--- src/rtl/blink_sequencer.sv ---
// Replays a small table of (ontime, offtime, reps) blink steps into the pattern
// generator through its enable/done handshake, with an idle gap between steps.
module blink_sequencer #(
    parameter int NSTEPS  = 8,
    parameter int TW      = 32,
    parameter int RW      = 8,
    parameter int GAP     = 4,
    parameter int TIMEOUT = 2**24,
    localparam int AW     = $clog2(NSTEPS)
) (
    input  logic          hwclk,
    input  logic          reset,
    input  logic          wr_en,
    input  logic [AW-1:0] wr_addr,
    input  logic [TW-1:0] wr_ontime,
    input  logic [TW-1:0] wr_offtime,
    input  logic [RW-1:0] wr_reps,
    input  logic [AW:0]   seq_len,
    input  logic          start,
    input  logic          abort,
    input  logic          pat_done,
    output logic          pat_enable,
    output logic [TW-1:0] pat_ontime,
    output logic [TW-1:0] pat_offtime,
    output logic [RW-1:0] pat_reps,
    output logic [AW-1:0] step,
    output logic          busy,
    output logic          seq_done,
    output logic          error
);

    localparam int            WDW      = $clog2(TIMEOUT + 1);
    localparam logic [WDW-1:0] WD_LAST = WDW'(TIMEOUT - 1);
    localparam logic [AW:0]   NMAX     = (AW+1)'(NSTEPS);
    // The LOAD cycle of the next step is the last low cycle of the gap,
    // so the GAP state itself only lasts GAP-1 cycles.
    localparam logic [7:0]    GAP_HOLD = 8'(GAP - 1);

    typedef enum logic [2:0] {S_IDLE, S_LOAD, S_RUN, S_GAP, S_FINISH} state_t;

    state_t         state;
    logic [TW-1:0]  tbl_on   [NSTEPS];
    logic [TW-1:0]  tbl_off  [NSTEPS];
    logic [RW-1:0]  tbl_reps [NSTEPS];
    logic [AW:0]    len;
    logic [WDW-1:0] wd;
    logic [7:0]     gcnt;
    logic           last;

    assign last = (({1'b0, step} + (AW+1)'(1)) == len);

    always_ff @(posedge hwclk) begin
        if (wr_en && !busy) begin
            tbl_on[wr_addr]   <= wr_ontime;
            tbl_off[wr_addr]  <= wr_offtime;
            tbl_reps[wr_addr] <= wr_reps;
        end
    end

    always_ff @(posedge hwclk or posedge reset) begin
        if (reset) begin
            state       <= S_IDLE;
            busy        <= 1'b0;
            seq_done    <= 1'b0;
            error       <= 1'b0;
            pat_enable  <= 1'b0;
            step        <= '0;
            pat_ontime  <= '0;
            pat_offtime <= '0;
            pat_reps    <= '0;
            len         <= '0;
            wd          <= '0;
            gcnt        <= '0;
        end else begin
            seq_done <= 1'b0;
            if (abort && state != S_IDLE) begin
                state      <= S_IDLE;
                busy       <= 1'b0;
                pat_enable <= 1'b0;
            end else begin
                unique case (state)
                    S_IDLE: begin
                        if (start && !abort) begin
                            len   <= (seq_len > NMAX) ? NMAX : seq_len;
                            step  <= '0;
                            error <= 1'b0;
                            busy  <= 1'b1;
                            if (seq_len == '0) begin
                                state    <= S_FINISH;
                                seq_done <= 1'b1;
                            end else begin
                                state <= S_LOAD;
                            end
                        end
                    end
                    S_LOAD: begin
                        pat_ontime  <= tbl_on[step];
                        pat_offtime <= tbl_off[step];
                        pat_reps    <= tbl_reps[step];
                        wd          <= '0;
                        if (tbl_reps[step] == '0) begin
                            if (last) begin
                                state    <= S_FINISH;
                                seq_done <= 1'b1;
                            end else begin
                                step <= step + AW'(1);
                            end
                        end else begin
                            state      <= S_RUN;
                            pat_enable <= 1'b1;
                        end
                    end
                    S_RUN: begin
                        if (pat_done) begin
                            pat_enable <= 1'b0;
                            gcnt       <= '0;
                            if (GAP_HOLD != 8'd0) begin
                                state <= S_GAP;
                            end else if (last) begin
                                state    <= S_FINISH;
                                seq_done <= 1'b1;
                            end else begin
                                step  <= step + AW'(1);
                                state <= S_LOAD;
                            end
                        end else if (wd == WD_LAST) begin
                            error      <= 1'b1;
                            pat_enable <= 1'b0;
                            busy       <= 1'b0;
                            state      <= S_IDLE;
                        end else begin
                            wd <= wd + WDW'(1);
                        end
                    end
                    S_GAP: begin
                        if (gcnt == GAP_HOLD - 8'd1) begin
                            if (last) begin
                                state    <= S_FINISH;
                                seq_done <= 1'b1;
                            end else begin
                                step  <= step + AW'(1);
                                state <= S_LOAD;
                            end
                        end else begin
                            gcnt <= gcnt + 8'd1;
                        end
                    end
                    S_FINISH: begin
                        state <= S_IDLE;
                        busy  <= 1'b0;
                    end
                    default: state <= S_IDLE;
                endcase
            end
        end
    end

endmodule

--- config.mk ---
export PLATFORM = asap7
export DESIGN_NAME = blink_sequencer
export DESIGN_NICKNAME = d
export VERILOG_FILES = /design/src/rtl/blink_sequencer.sv
export SDC_FILE = /design/constraint.sdc
export NUM_CORES = 1
export LEC_CHECK = 0
export ABC_AREA = 1
export BUFFER_PORTS_ARGS = -buffer_cell BUFx2_ASAP7_75t_R
export CAP_MARGIN = 20
export CORE_UTILIZATION = 40
export CORNER = TC
export CTS_CLUSTER_DIAMETER = 8
export DETAILED_ROUTE_END_ITERATION = 6
export PLACE_DENSITY = 0.58
export SYNTH_ARGS = -nofsm -noshare
export SYNTH_HDL_FRONTEND = slang
export SYNTH_SLANG_ARGS = --single-unit
--- constraint.sdc ---
# times in ps, capacitances in fF
create_clock -name hwclk -period 805 [get_ports hwclk]
set_input_delay 0 -clock hwclk [delete_from_list [all_inputs] [get_ports hwclk]]
set_output_delay 0 -clock hwclk [all_outputs]
set_load 2 [all_outputs]
==> impl_metrics.csv, run 1 <==
group,metric,value,unit
status,outcome,"finished, final reports clean",
timing,period_minus_slack,556.6,ps
timing,max_freq,1797,MHz
setup_path,start_kind,"flop",
timing,setup_tns,0,ps
synth,synth_area_leaders,"DFFHQNx1 37%, AO21x1 14%, NOR2x1 12%",
die,initial_core_util,40.28,%
die,fp.dieH,35.65,um
layout,area_growth,15.34,%
clock_tree,cts_sinks,695,
timing,rsz0062_at_grt,"no",
synth,async_reset_ff_share,17.12,%
pwr,power_density,9398,nW/um^2
drt,vias,31010,
setup_path,r2r_start,"step[1]",
clock_tree,cts_setup_buffers,0,
placement,gp_congestion,0.5343,
drt,vias_per_cell,7.213,
drt,wl_per_cell,2.357,um
timing,worst_pin_slew,278.7,ps
die,row_count,124,
layout,regArea,213.1,um^2
timing,fin_crit_sh,69.15,%
drt,drc,0,
synth,synth_seq_cells,695,
timing,slew_headroom,12.92,%
layout,multiInputGateArea,209.2,um^2
pwr,vdd_drop_max,2.588,mV
synth,yosysTopAreaCell,"DFFHQNx1",
pwr,leakage,407.2,nW
global_routing,overflow,0,
clock_tree,cts_buffers,48,
setup_path,cp.arrival,647,ps
clock_tree,htree_levels,2,
global_routing,track_usage,9.490,%
layout,finish.instance_area,522.4,um^2
setup_path,path_max_fanout,83,
synth,ys_dominant_reg_cell,"DFFHQNx1",
layout,layout.nets,4035,
clock_tree,cts-root-buf,"BUFx8",
setup_path,r2r_cells,15,
timing,skew,10.90,ps
synth,syn-cell-area,452.9,um^2
drt,antenna_left,0,
die,boundaryPins,164,
setup_path,path_class,"reg -> reg",
global_routing,grt_pass1_wl,15560,um
timing,maxSlewViolCount,0,
min_path,worstHoldPathType,"in -> async",
die,dieArea,1271,um^2
clock_tree,max-clock-path-buffers,3,
timing,setup_viol_count_final,0,
clock_tree,cts_tree,"built",
global_routing,grt_max_degree,145,
placement,dpl-instance-area,463.9,um^2
flow_run,drv_cap,0,
layout,final_layout_size_suffix_gt1_share,24.32,%
setup_path,reg2reg_slack,248,ps
layout,nFillCells,5849,
die,die_w,35.65,um
drt,drt_iter0_drc,705,
clock_tree,clkTransAtPathRegs,17,ps
setup_path,r2r_end,"state[1]",
synth,avgSynthCellArea,0.1352,um^2
timing,hold_viol_final,0,
synth,yosys_warnings,1,
setup_path,end_kind,"flop",
layout,antenna_cells,0,
synth,synth.distinct_cells,38,
placement,io_buffers,163,
drt,routed_wl,10130,um
placement,place_hpwl,5202,um
clock_tree,clkLatencyLatePin,104,ps
die,core_region_area,1125,um^2
synth,syn_inst,3349,
drt,first_pass_iters,5,
global_routing,grt_pass1_vias,28630,
synth,synth.yosys.seq_area_share,47.04,%
clock_tree,hold_buffers,484,
setup_path,crit_required,895,ps
synth,synth.top_cell.area_share,37.08,%
clock_tree,ctsResizeCount,0,
critical path, stage by stage, from the launching register on:
cell         delay [ps]
DFFASRHQNx1          62
BUFx3                53
INVx5                60
NAND2x1              42
BUFx6f               67
OAI21x1              25
OAI21x1              18
NAND2x1              20
NOR2x2               15
NAND2x2              13
OAI21x1              45
INVx2                15
OAI21x1              13
BUFx2                21
OAI21x1              10
BUFx2                20
how the worst max path moves through the flow:
stage	startpoint	endpoint
final	step[1]	state[1]
after global routing	step[1]	state[1]
after global placement	step[1]	step[1]
after detailed placement	step[1]	step[1]
after CTS	step[1]	state[1]
after floorplan	reset	busy
sequential cells by signal (all words and copies together) (netlist names):
| name | count |
|---|---|
| tbl_off | 256 |
| tbl_on | 256 |
| tbl_reps | 64 |
| pat_offtime | 32 |
| pat_ontime | 32 |
| wd | 25 |
| gcnt | 8 |
| pat_reps | 8 |
| len | 4 |
| state | 3 |
| step | 3 |
| busy | 1 |
| error | 1 |
| pat_enable | 1 |
| seq_done | 1 |
cell families after synthesis:
logic type                after synthesis  synth area share [%]
AOI/OAI and AO/OA                    1224                 27.51
and+or+nand+nor                       921                 18.18
DFF                                   695                 47.04
buffers and inverters                 494                 6.760
xor gates and xnor gates               14                0.4958
other                                   1              0.009657
cells in the mapped netlist (12+ instances only):
cell type and number:
AO221x1 64, AOI21x1 108, DFFASRHQNx1 119, OAI21x1 94, AND3x1 20, BUFx2 214
AO21x1 737, OR2x2 13, AND2x2 15, NAND2x1 193, NAND2x2 12, OA211x2 64
OA21x2 70, DFFHQNx1 576, INVx1 244, BUFx3 13, OAI22x1 77, NOR2x1 640
where the power goes:
part / total, mW / leakage (nW) / internal, mW / switching [mW]
combinational: 1.84 / 223 / 0.968 / 0.871
sequential: 2.14 / 152 / 1.79 / 0.344
clock: 0.932 / 33.0 / 0.505 / 0.427
layer usage:
metal  wire length (um)  vias to the layer above  global-route usage [%]
M5                  182                        0                   1.279
M6                    0                        0                       0
M7                    0                        -                       0
M1                    -                    12230                       -
M2                 4530                    17380                   24.31
M4                  698                      163                   1.847
M3                 4721                     1238                   18.78
final cells by class:
cell class                 count  area share [%]
sequential                   695           40.79
multi-input combinational   2159           40.04
timing repair buffer         678           9.850
clock buffer                  63           3.486
inverter                     249           2.146
tap                          311           1.736
tie                          119          0.9964
clock inverter                25          0.9518
placed cells by master, fill, tap and decap left out, drive strengths merged:
cell type  count
BUF          741
AO21         737
NOR2         645
DFFHQN       576
INV          265
NAND2        205
DFFASRHQN    119
TIEHI        119
AOI21        108
OAI21         94
OAI22         77
OA21          70
AO221         64
OA211         64
AND3          20
AND2          15
OR2           13
XOR2           9
CKINVDC        9
NAND3          8
OR3            6
AOI22          6
XNOR2          5
AND4           4
OR4            4
AO22           3
NOR3           1
AO32           1
metrics by stage:
stage               setup slack, ps  utilization (%)  total power, mW  std cells  hold WS (ps)
global route                  228.3            46.45            5.080       4299         3.993
floorplan                     485.9                -            3.687       3467         6.743
detailed placement            292.8            41.25            3.913       3727         25.24
global placement              293.2            41.25            3.912       3727         24.98
finish                        248.4            46.45            4.909       4299         4.709
CTS                           254.2            46.45            4.922       4299        0.5094
Note: power is estimated with default switching activity, not from simulation.
==> inputs of run 2 (changes only) <==
- PLACE_DENSITY: 0.58 -> 0.6
- clock period: 805 -> 490 ps (I/O delays scaled with it)
==> run 2 against run 1 <==
Combinational power grew 66%. Sequential cell count unchanged. Sequential power is 64% higher. Cell count grew 1.3%. Non-clock buffer count up 55. Global-route usage increased by 0.15 points. Via count rose by 1.3%. Power increased by 64%. Clock power is 56% higher.
==> impl_metrics.csv, run 2 (synthesis gave the netlist of run 1 again) <==
group,metric,value,unit
status,outcome,"finished, final reports clean",
setup_path,start_kind,"flop",
setup_path,r2r_end,"state[1]",
die,initial_core_util,40.28,%
placement,placed_cells,3772,
drt,vias_per_cell,7.217,
layout,layout.nets,4089,
pwr,power_density,15210,nW/um^2
pwr,clockPowerShare,18.0,%
pwr,p_seq_share,43.9,%
timing,fin_crit_sh,88.45,%
timing,slew_headroom,16.68,%
die,core_region_area,1125,um^2
setup_path,crit_slowest_cell,"DFFASRHQNx1",
setup_path,cp_cell_sequence,"BUFx3 -> OR2x2 -> AOI21x1 -> OAI21x1 -> NAND2x1 -> NOR2x2 -> NAND2x2 -> OAI21x1 -> INVx2 -> OAI21x1 -> BUFx2 -> OAI21x1 -> BUFx2",
layout,antenna_cells,0,
die,dieArea,1271,um^2
setup_path,r2r_start,"step[0]",
global_routing,grt_max_degree,131,
placement,place_hpwl,5883,um
timing,setup_viol_count_final,0,
min_path,min_from,"wr_addr[1]",
layout,final_layout_size_suffix_gt1_share,25.35,%
pwr,pwr-share-comb,38.1,%
setup_path,crit_path_max_incr_delay,78,ps
clock_tree,clkLatencyLatePin,107,ps
layout,layoutNonFillerInstCount,4354,
setup_path,path_class,"reg -> reg",
drt,drc,0,
drt,vias,31420,
global_routing,overflow,0,
timing,rsz0062_at_grt,"no",
layout,layout_common_cells,"737 x AO21x1, 664 x BUFx2, 640 x NOR2x1",
timing,hold_viol_final,0,
clock_tree,max-clock-path-buffers,3,
drt,antenna_left,0,
clock_tree,cts_sinks,695,
pwr,switching_share,33.99,%
min_path,worstHoldPathType,"in -> reg",
clock_tree,cts_buffers,47,
clock_tree,clkTransAtPathRegs,17,ps
drt,wl_per_cell,2.380,um
setup_path,end_kind,"flop",
pwr,finalPower,8.027,mW
timing,skew,13.06,ps
min_path,min_to,"tbl_off[7][30]",
clock_tree,htree_levels,2,
placement,gp_congestion,0.5353,
die,row_count,124,
die,boundaryPins,164,
pwr,intPower,5.298,mW
pwr,leakage,417.0,nW
layout,area_growth,16.51,%
timing,setup_tns,0,ps
setup_path,crit_top_cell,"OAI21x1",
setup_path,cp.arrival,519,ps
pwr,switchingPower,2.728,mW
setup_path,reg2reg_slack,57,ps
placement,io_buffers,163,
die,fp.dieH,35.65,um
clock_tree,cts-root-buf,"BUFx8",
setup_path,r2r_cells,13,
clock_tree,cts_setup_buffers,0,
timing,fin_hold_ws,5.157,ps
layout,final_common_cell,"AO21x1",
global_routing,track_usage,9.640,%
timing,maxSlewViolCount,0,
layout,reg_top3,"tbl_off (256), tbl_on (256), tbl_reps (64)",
setup_path,path_max_fanout,35,
die,die_w,35.65,um
timing,max_freq,2307,MHz
layout,nFillCells,5776,
timing,worst_pin_slew,266.6,ps
drt,drt_iter0_drc,733,
pwr,vdd_drop_max,5.220,mV
min_path,hold_depth,5,
clock_tree,cts_tree,"built",
drt,first_pass_iters,4,
setup_path,crit_required,575,ps
timing,period_minus_slack,433.4,ps
global_routing,grt_pass1_vias,28850,
drt,routed_wl,10360,um
flow_run,drv_cap,0,
global_routing,grt_pass1_wl,15770,um
## run 2: metal layers
| layer | GRT usage (%) | part of all wire [%] | vias up | wire length [um] |
|---|---|---|---|---|
| M1 | - | - | 12340 | - |
| M5 | 1.289 | 1.8 | 2 | 183 |
| M2 | 24.40 | 43 | 17600 | 4472 |
| M7 | 0 | 0.019 | - | 2 |
| M6 | 0 | 0 | 2 | 0 |
| M3 | 19.41 | 48 | 1301 | 4948 |
| M4 | 1.760 | 7.3 | 179 | 758 |
## run 2: worst max path at each step
stage	to	cells past startpoint	startpoint	slack, ps
4_1_cts	state[1]	13	step[0]	57
2_1_floorplan	busy	1	reset	171
3_5_place_dp	step[0]	10	step[0]	93
5_1_grt	state[1]	14	step[0]	39
6_report	state[1]	13	step[0]	57
3_3_place_gp	step[2]	10	step[0]	92
## run 2: power groups by stage
stage | combinational [mW] | sequential (mW) | clock [mW]
floorplan | 2.55 | 3.51 | 0
global placement | 2.88 | 3.58 | 0
detailed placement | 2.89 | 3.58 | 0
CTS | 3.06 | 3.53 | 1.46
global route | 3.22 | 3.57 | 1.51
finish | 3.06 | 3.52 | 1.45
## run 2: critical path: cells and delay by family (launching register included)
kind / cells / cell delay [ps]
simple gates: 4 / 113
buf+inv: 4 / 127
flops: 1 / 78
compound gates: 5 / 79
## run 2: what timing repair did
item | in CTS | in global routing
endpoints found under the hold margin | 678 | 0
hold buffers | 494 | 0
setup endpoints to repair | 0 | 0
## run 2: layout make-up
cell class | count | area (um^2) | share of cell area [%]
timing repair buffer | 733 | 57.45 | 10.89
clock buffer | 63 | 16.24 | 3.078
clock inverter | 25 | 6.269 | 1.188
inverter | 249 | 11.21 | 2.125
tap | 311 | 9.069 | 1.719
sequential | 695 | 213.1 | 40.38
tie | 119 | 5.205 | 0.9864
multi-input combinational | 2159 | 209.2 | 39.64
## run 2: metrics by stage
| stage | utilization (%) | cell area [um^2] | setup slack [ps] |
|---|---|---|---|
| 6_report | 46.93 | 527.7 | 56.61 |
| 5_1_grt | 46.93 | 527.7 | 38.86 |
| 4_1_cts | 46.93 | 527.7 | 57.38 |
| 3_5_place_dp | 41.71 | 469.1 | 93.39 |
| 3_3_place_gp | 41.71 | 469.1 | 92.46 |
| 2_1_floorplan | - | 458.1 | 170.9 |
==> inputs of run 3 (changes only) <==
- CORE_ASPECT_RATIO: unset -> 2
==> run 3 against run 2 <==
Worst setup slack improved by 13 ps. Power is 0.14% higher. Register-to-register slack gained 13 ps. First-iteration DRC count shrank 8.6%. Die area rose by 0.64%. Maximum frequency is 3.0% higher. Wire length increased by 2.1%.
==> impl_metrics.csv, run 3 (synthesis gave the netlist of run 1 again) <==
group,metric,value,unit
global_routing,overflow,0,
timing,maxSlewViolCount,0,
clock_tree,max-clock-path-buffers,3,
setup_path,path_class,"reg -> reg",
drt,vias_per_cell,7.210,
timing,setup_tns,0,ps
setup_path,crit_required,557,ps
drt,wl_per_cell,2.483,um
placement,pre_cts_ws,79.88,ps
clock_tree,clkLatencyLatePin,88,ps
min_path,worstHoldPathType,"in -> async",
status,outcome,"finished, final reports clean",
die,row_count,175,
setup_path,cp.arrival,488,ps
layout,final_common_cell,"AO21x1",
layout,multiInputGateArea,209.2,um^2
drt,routed-wl-m3,5576,um
global_routing,grt_max_degree,145,
layout,area_growth,14.45,%
die,initial_core_util,40.34,%
pwr,power_density,15510,nW/um^2
clock_tree,cts_sinks,695,
global_routing,grt_pass1_wl,16010,um
setup_path,end_kind,"flop",
clock_tree,htree_levels,2,
clock_tree,cts_tree,"built",
layout,finish.instance_area,518.4,um^2
timing,setup_viol_count_final,0,
timing,slew_headroom,25.99,%
global_routing,track_usage,9.810,%
flow_run,drv_cap,0,
layout,layoutNonFillerInstCount,4261,
clock_tree,cts-root-buf,"BUFx16f",
layout,post-route-util,46.17,%
placement,io_buffers,163,
setup_path,reg2reg_slack,69,ps
layout,nFillCells,5713,
drt,routed_wl,10580,um
placement,gp_congestion,0.5430,
layout,reg_top3,"tbl_off (256), tbl_on (256), tbl_reps (64)",
setup_path,path_max_fanout,13,
drt,vias,30720,
setup_path,start_kind,"flop",
layout,layout_common_cells,"737 x AO21x1, 640 x NOR2x1, 576 x DFFHQNx1",
drt,drt_iter0_drc,670,
timing,skew,8.640,ps
die,fp.dieH,49.59,um
placement,dpl-instance-area,468.1,um^2
drt,antenna_left,0,
die,dieArea,1279,um^2
die,core_region_area,1123,um^2
layout,layout.nets,3968,
pwr,leakage,406.4,nW
layout,final_layout_size_suffix_gt1_share,22.83,%
clock_tree,cts_buffers,37,
pwr,vdd_drop_max,4.084,mV
placement,place_hpwl,5957,um
timing,fin_crit_sh,85.85,%
timing,worst_slack,69.32,ps
timing,worst_pin_slew,236.8,ps
drt,drc,0,
timing,rsz0062_at_grt,"no",
drt,wirelength_m2,4178,um
drt,m4_length,633,um
global_routing,grt_pass1_vias,28670,
die,die_w,25.79,um
clock_tree,clkTransAtPathRegs,20,ps
die,boundaryPins,164,
placement,placed_cells,3792,
timing,hold_viol_final,0,
layout,regArea,213.1,um^2
timing,max_freq,2377,MHz
layout,antenna_cells,0,
timing,period_minus_slack,420.7,ps
drt,first_pass_iters,4,
[run 3: final cells by class]
class                   count  share of cell area [%]
clock buffers              54                   3.496
multi-input cells        2159                   40.35
tie cells                 119                   1.004
flip-flops and latches    695                   41.10
inverters                 249                   2.163
clock inverters            13                  0.5316
well taps                 350                   1.969
repair buffers            622                   9.378
[run 3: final timing paths]
kind / start / end / cells past startpoint
worst max-delay path: step[0] / state[1] / 13
worst min-delay path: reset / pat_ontime[10] / 7
worst max register to register: step[0] / state[1] / 13
worst min register to register: pat_offtime[18] / pat_offtime[18] / 1
max in group asynchronous: reset / pat_offtime[5] / 7
min in group hwclk: wr_ontime[23] / tbl_on[1][23] / 6
[run 3: critical path: stages (launching register included)]
cell and delay [ps]:
DFFASRHQNx1 113, BUFx3 54, NOR2x1 15, INVx1 10
AOI21x1 14, OAI21x1 14, NAND2x1 29, NOR2x1 20
NAND2x2 23, OAI21x1 37, INVx2 17, OAI21x1 13
OAI21x1 10, BUFx2 21
[run 3: timing repair]
item,in CTS,in global routing
setup buffers,0,0
hold buffers,402,0
hold endpoints to repair,659,0
[run 3: layer usage]
metal  vias up  global-route usage, %  part of all wire (%)
M7           -                      0                     0
M6           0                      0                     0
M5           0                  1.540                   1.8
M4         142                  1.450                   6.0
M3        1215                  22.03                    53
M2       17280                  22.23                    39
M1       12080                      -                     -
[run 3: stage by stage]
stage               hold WS [ps]  power (mW)
floorplan                  6.743       6.057
global route               5.952       8.305
CTS                       0.1456       8.066
finish                     8.240       8.037
detailed placement         25.40       6.486
global placement           24.80       6.479
[run 3: where the power goes]
part	total, mW	switching (mW)	leakage (nW)	internal, mW
logic	3.05	1.44	223	1.60
clock network	1.47	0.627	31.4	0.844
registers	3.52	0.578	152	2.94
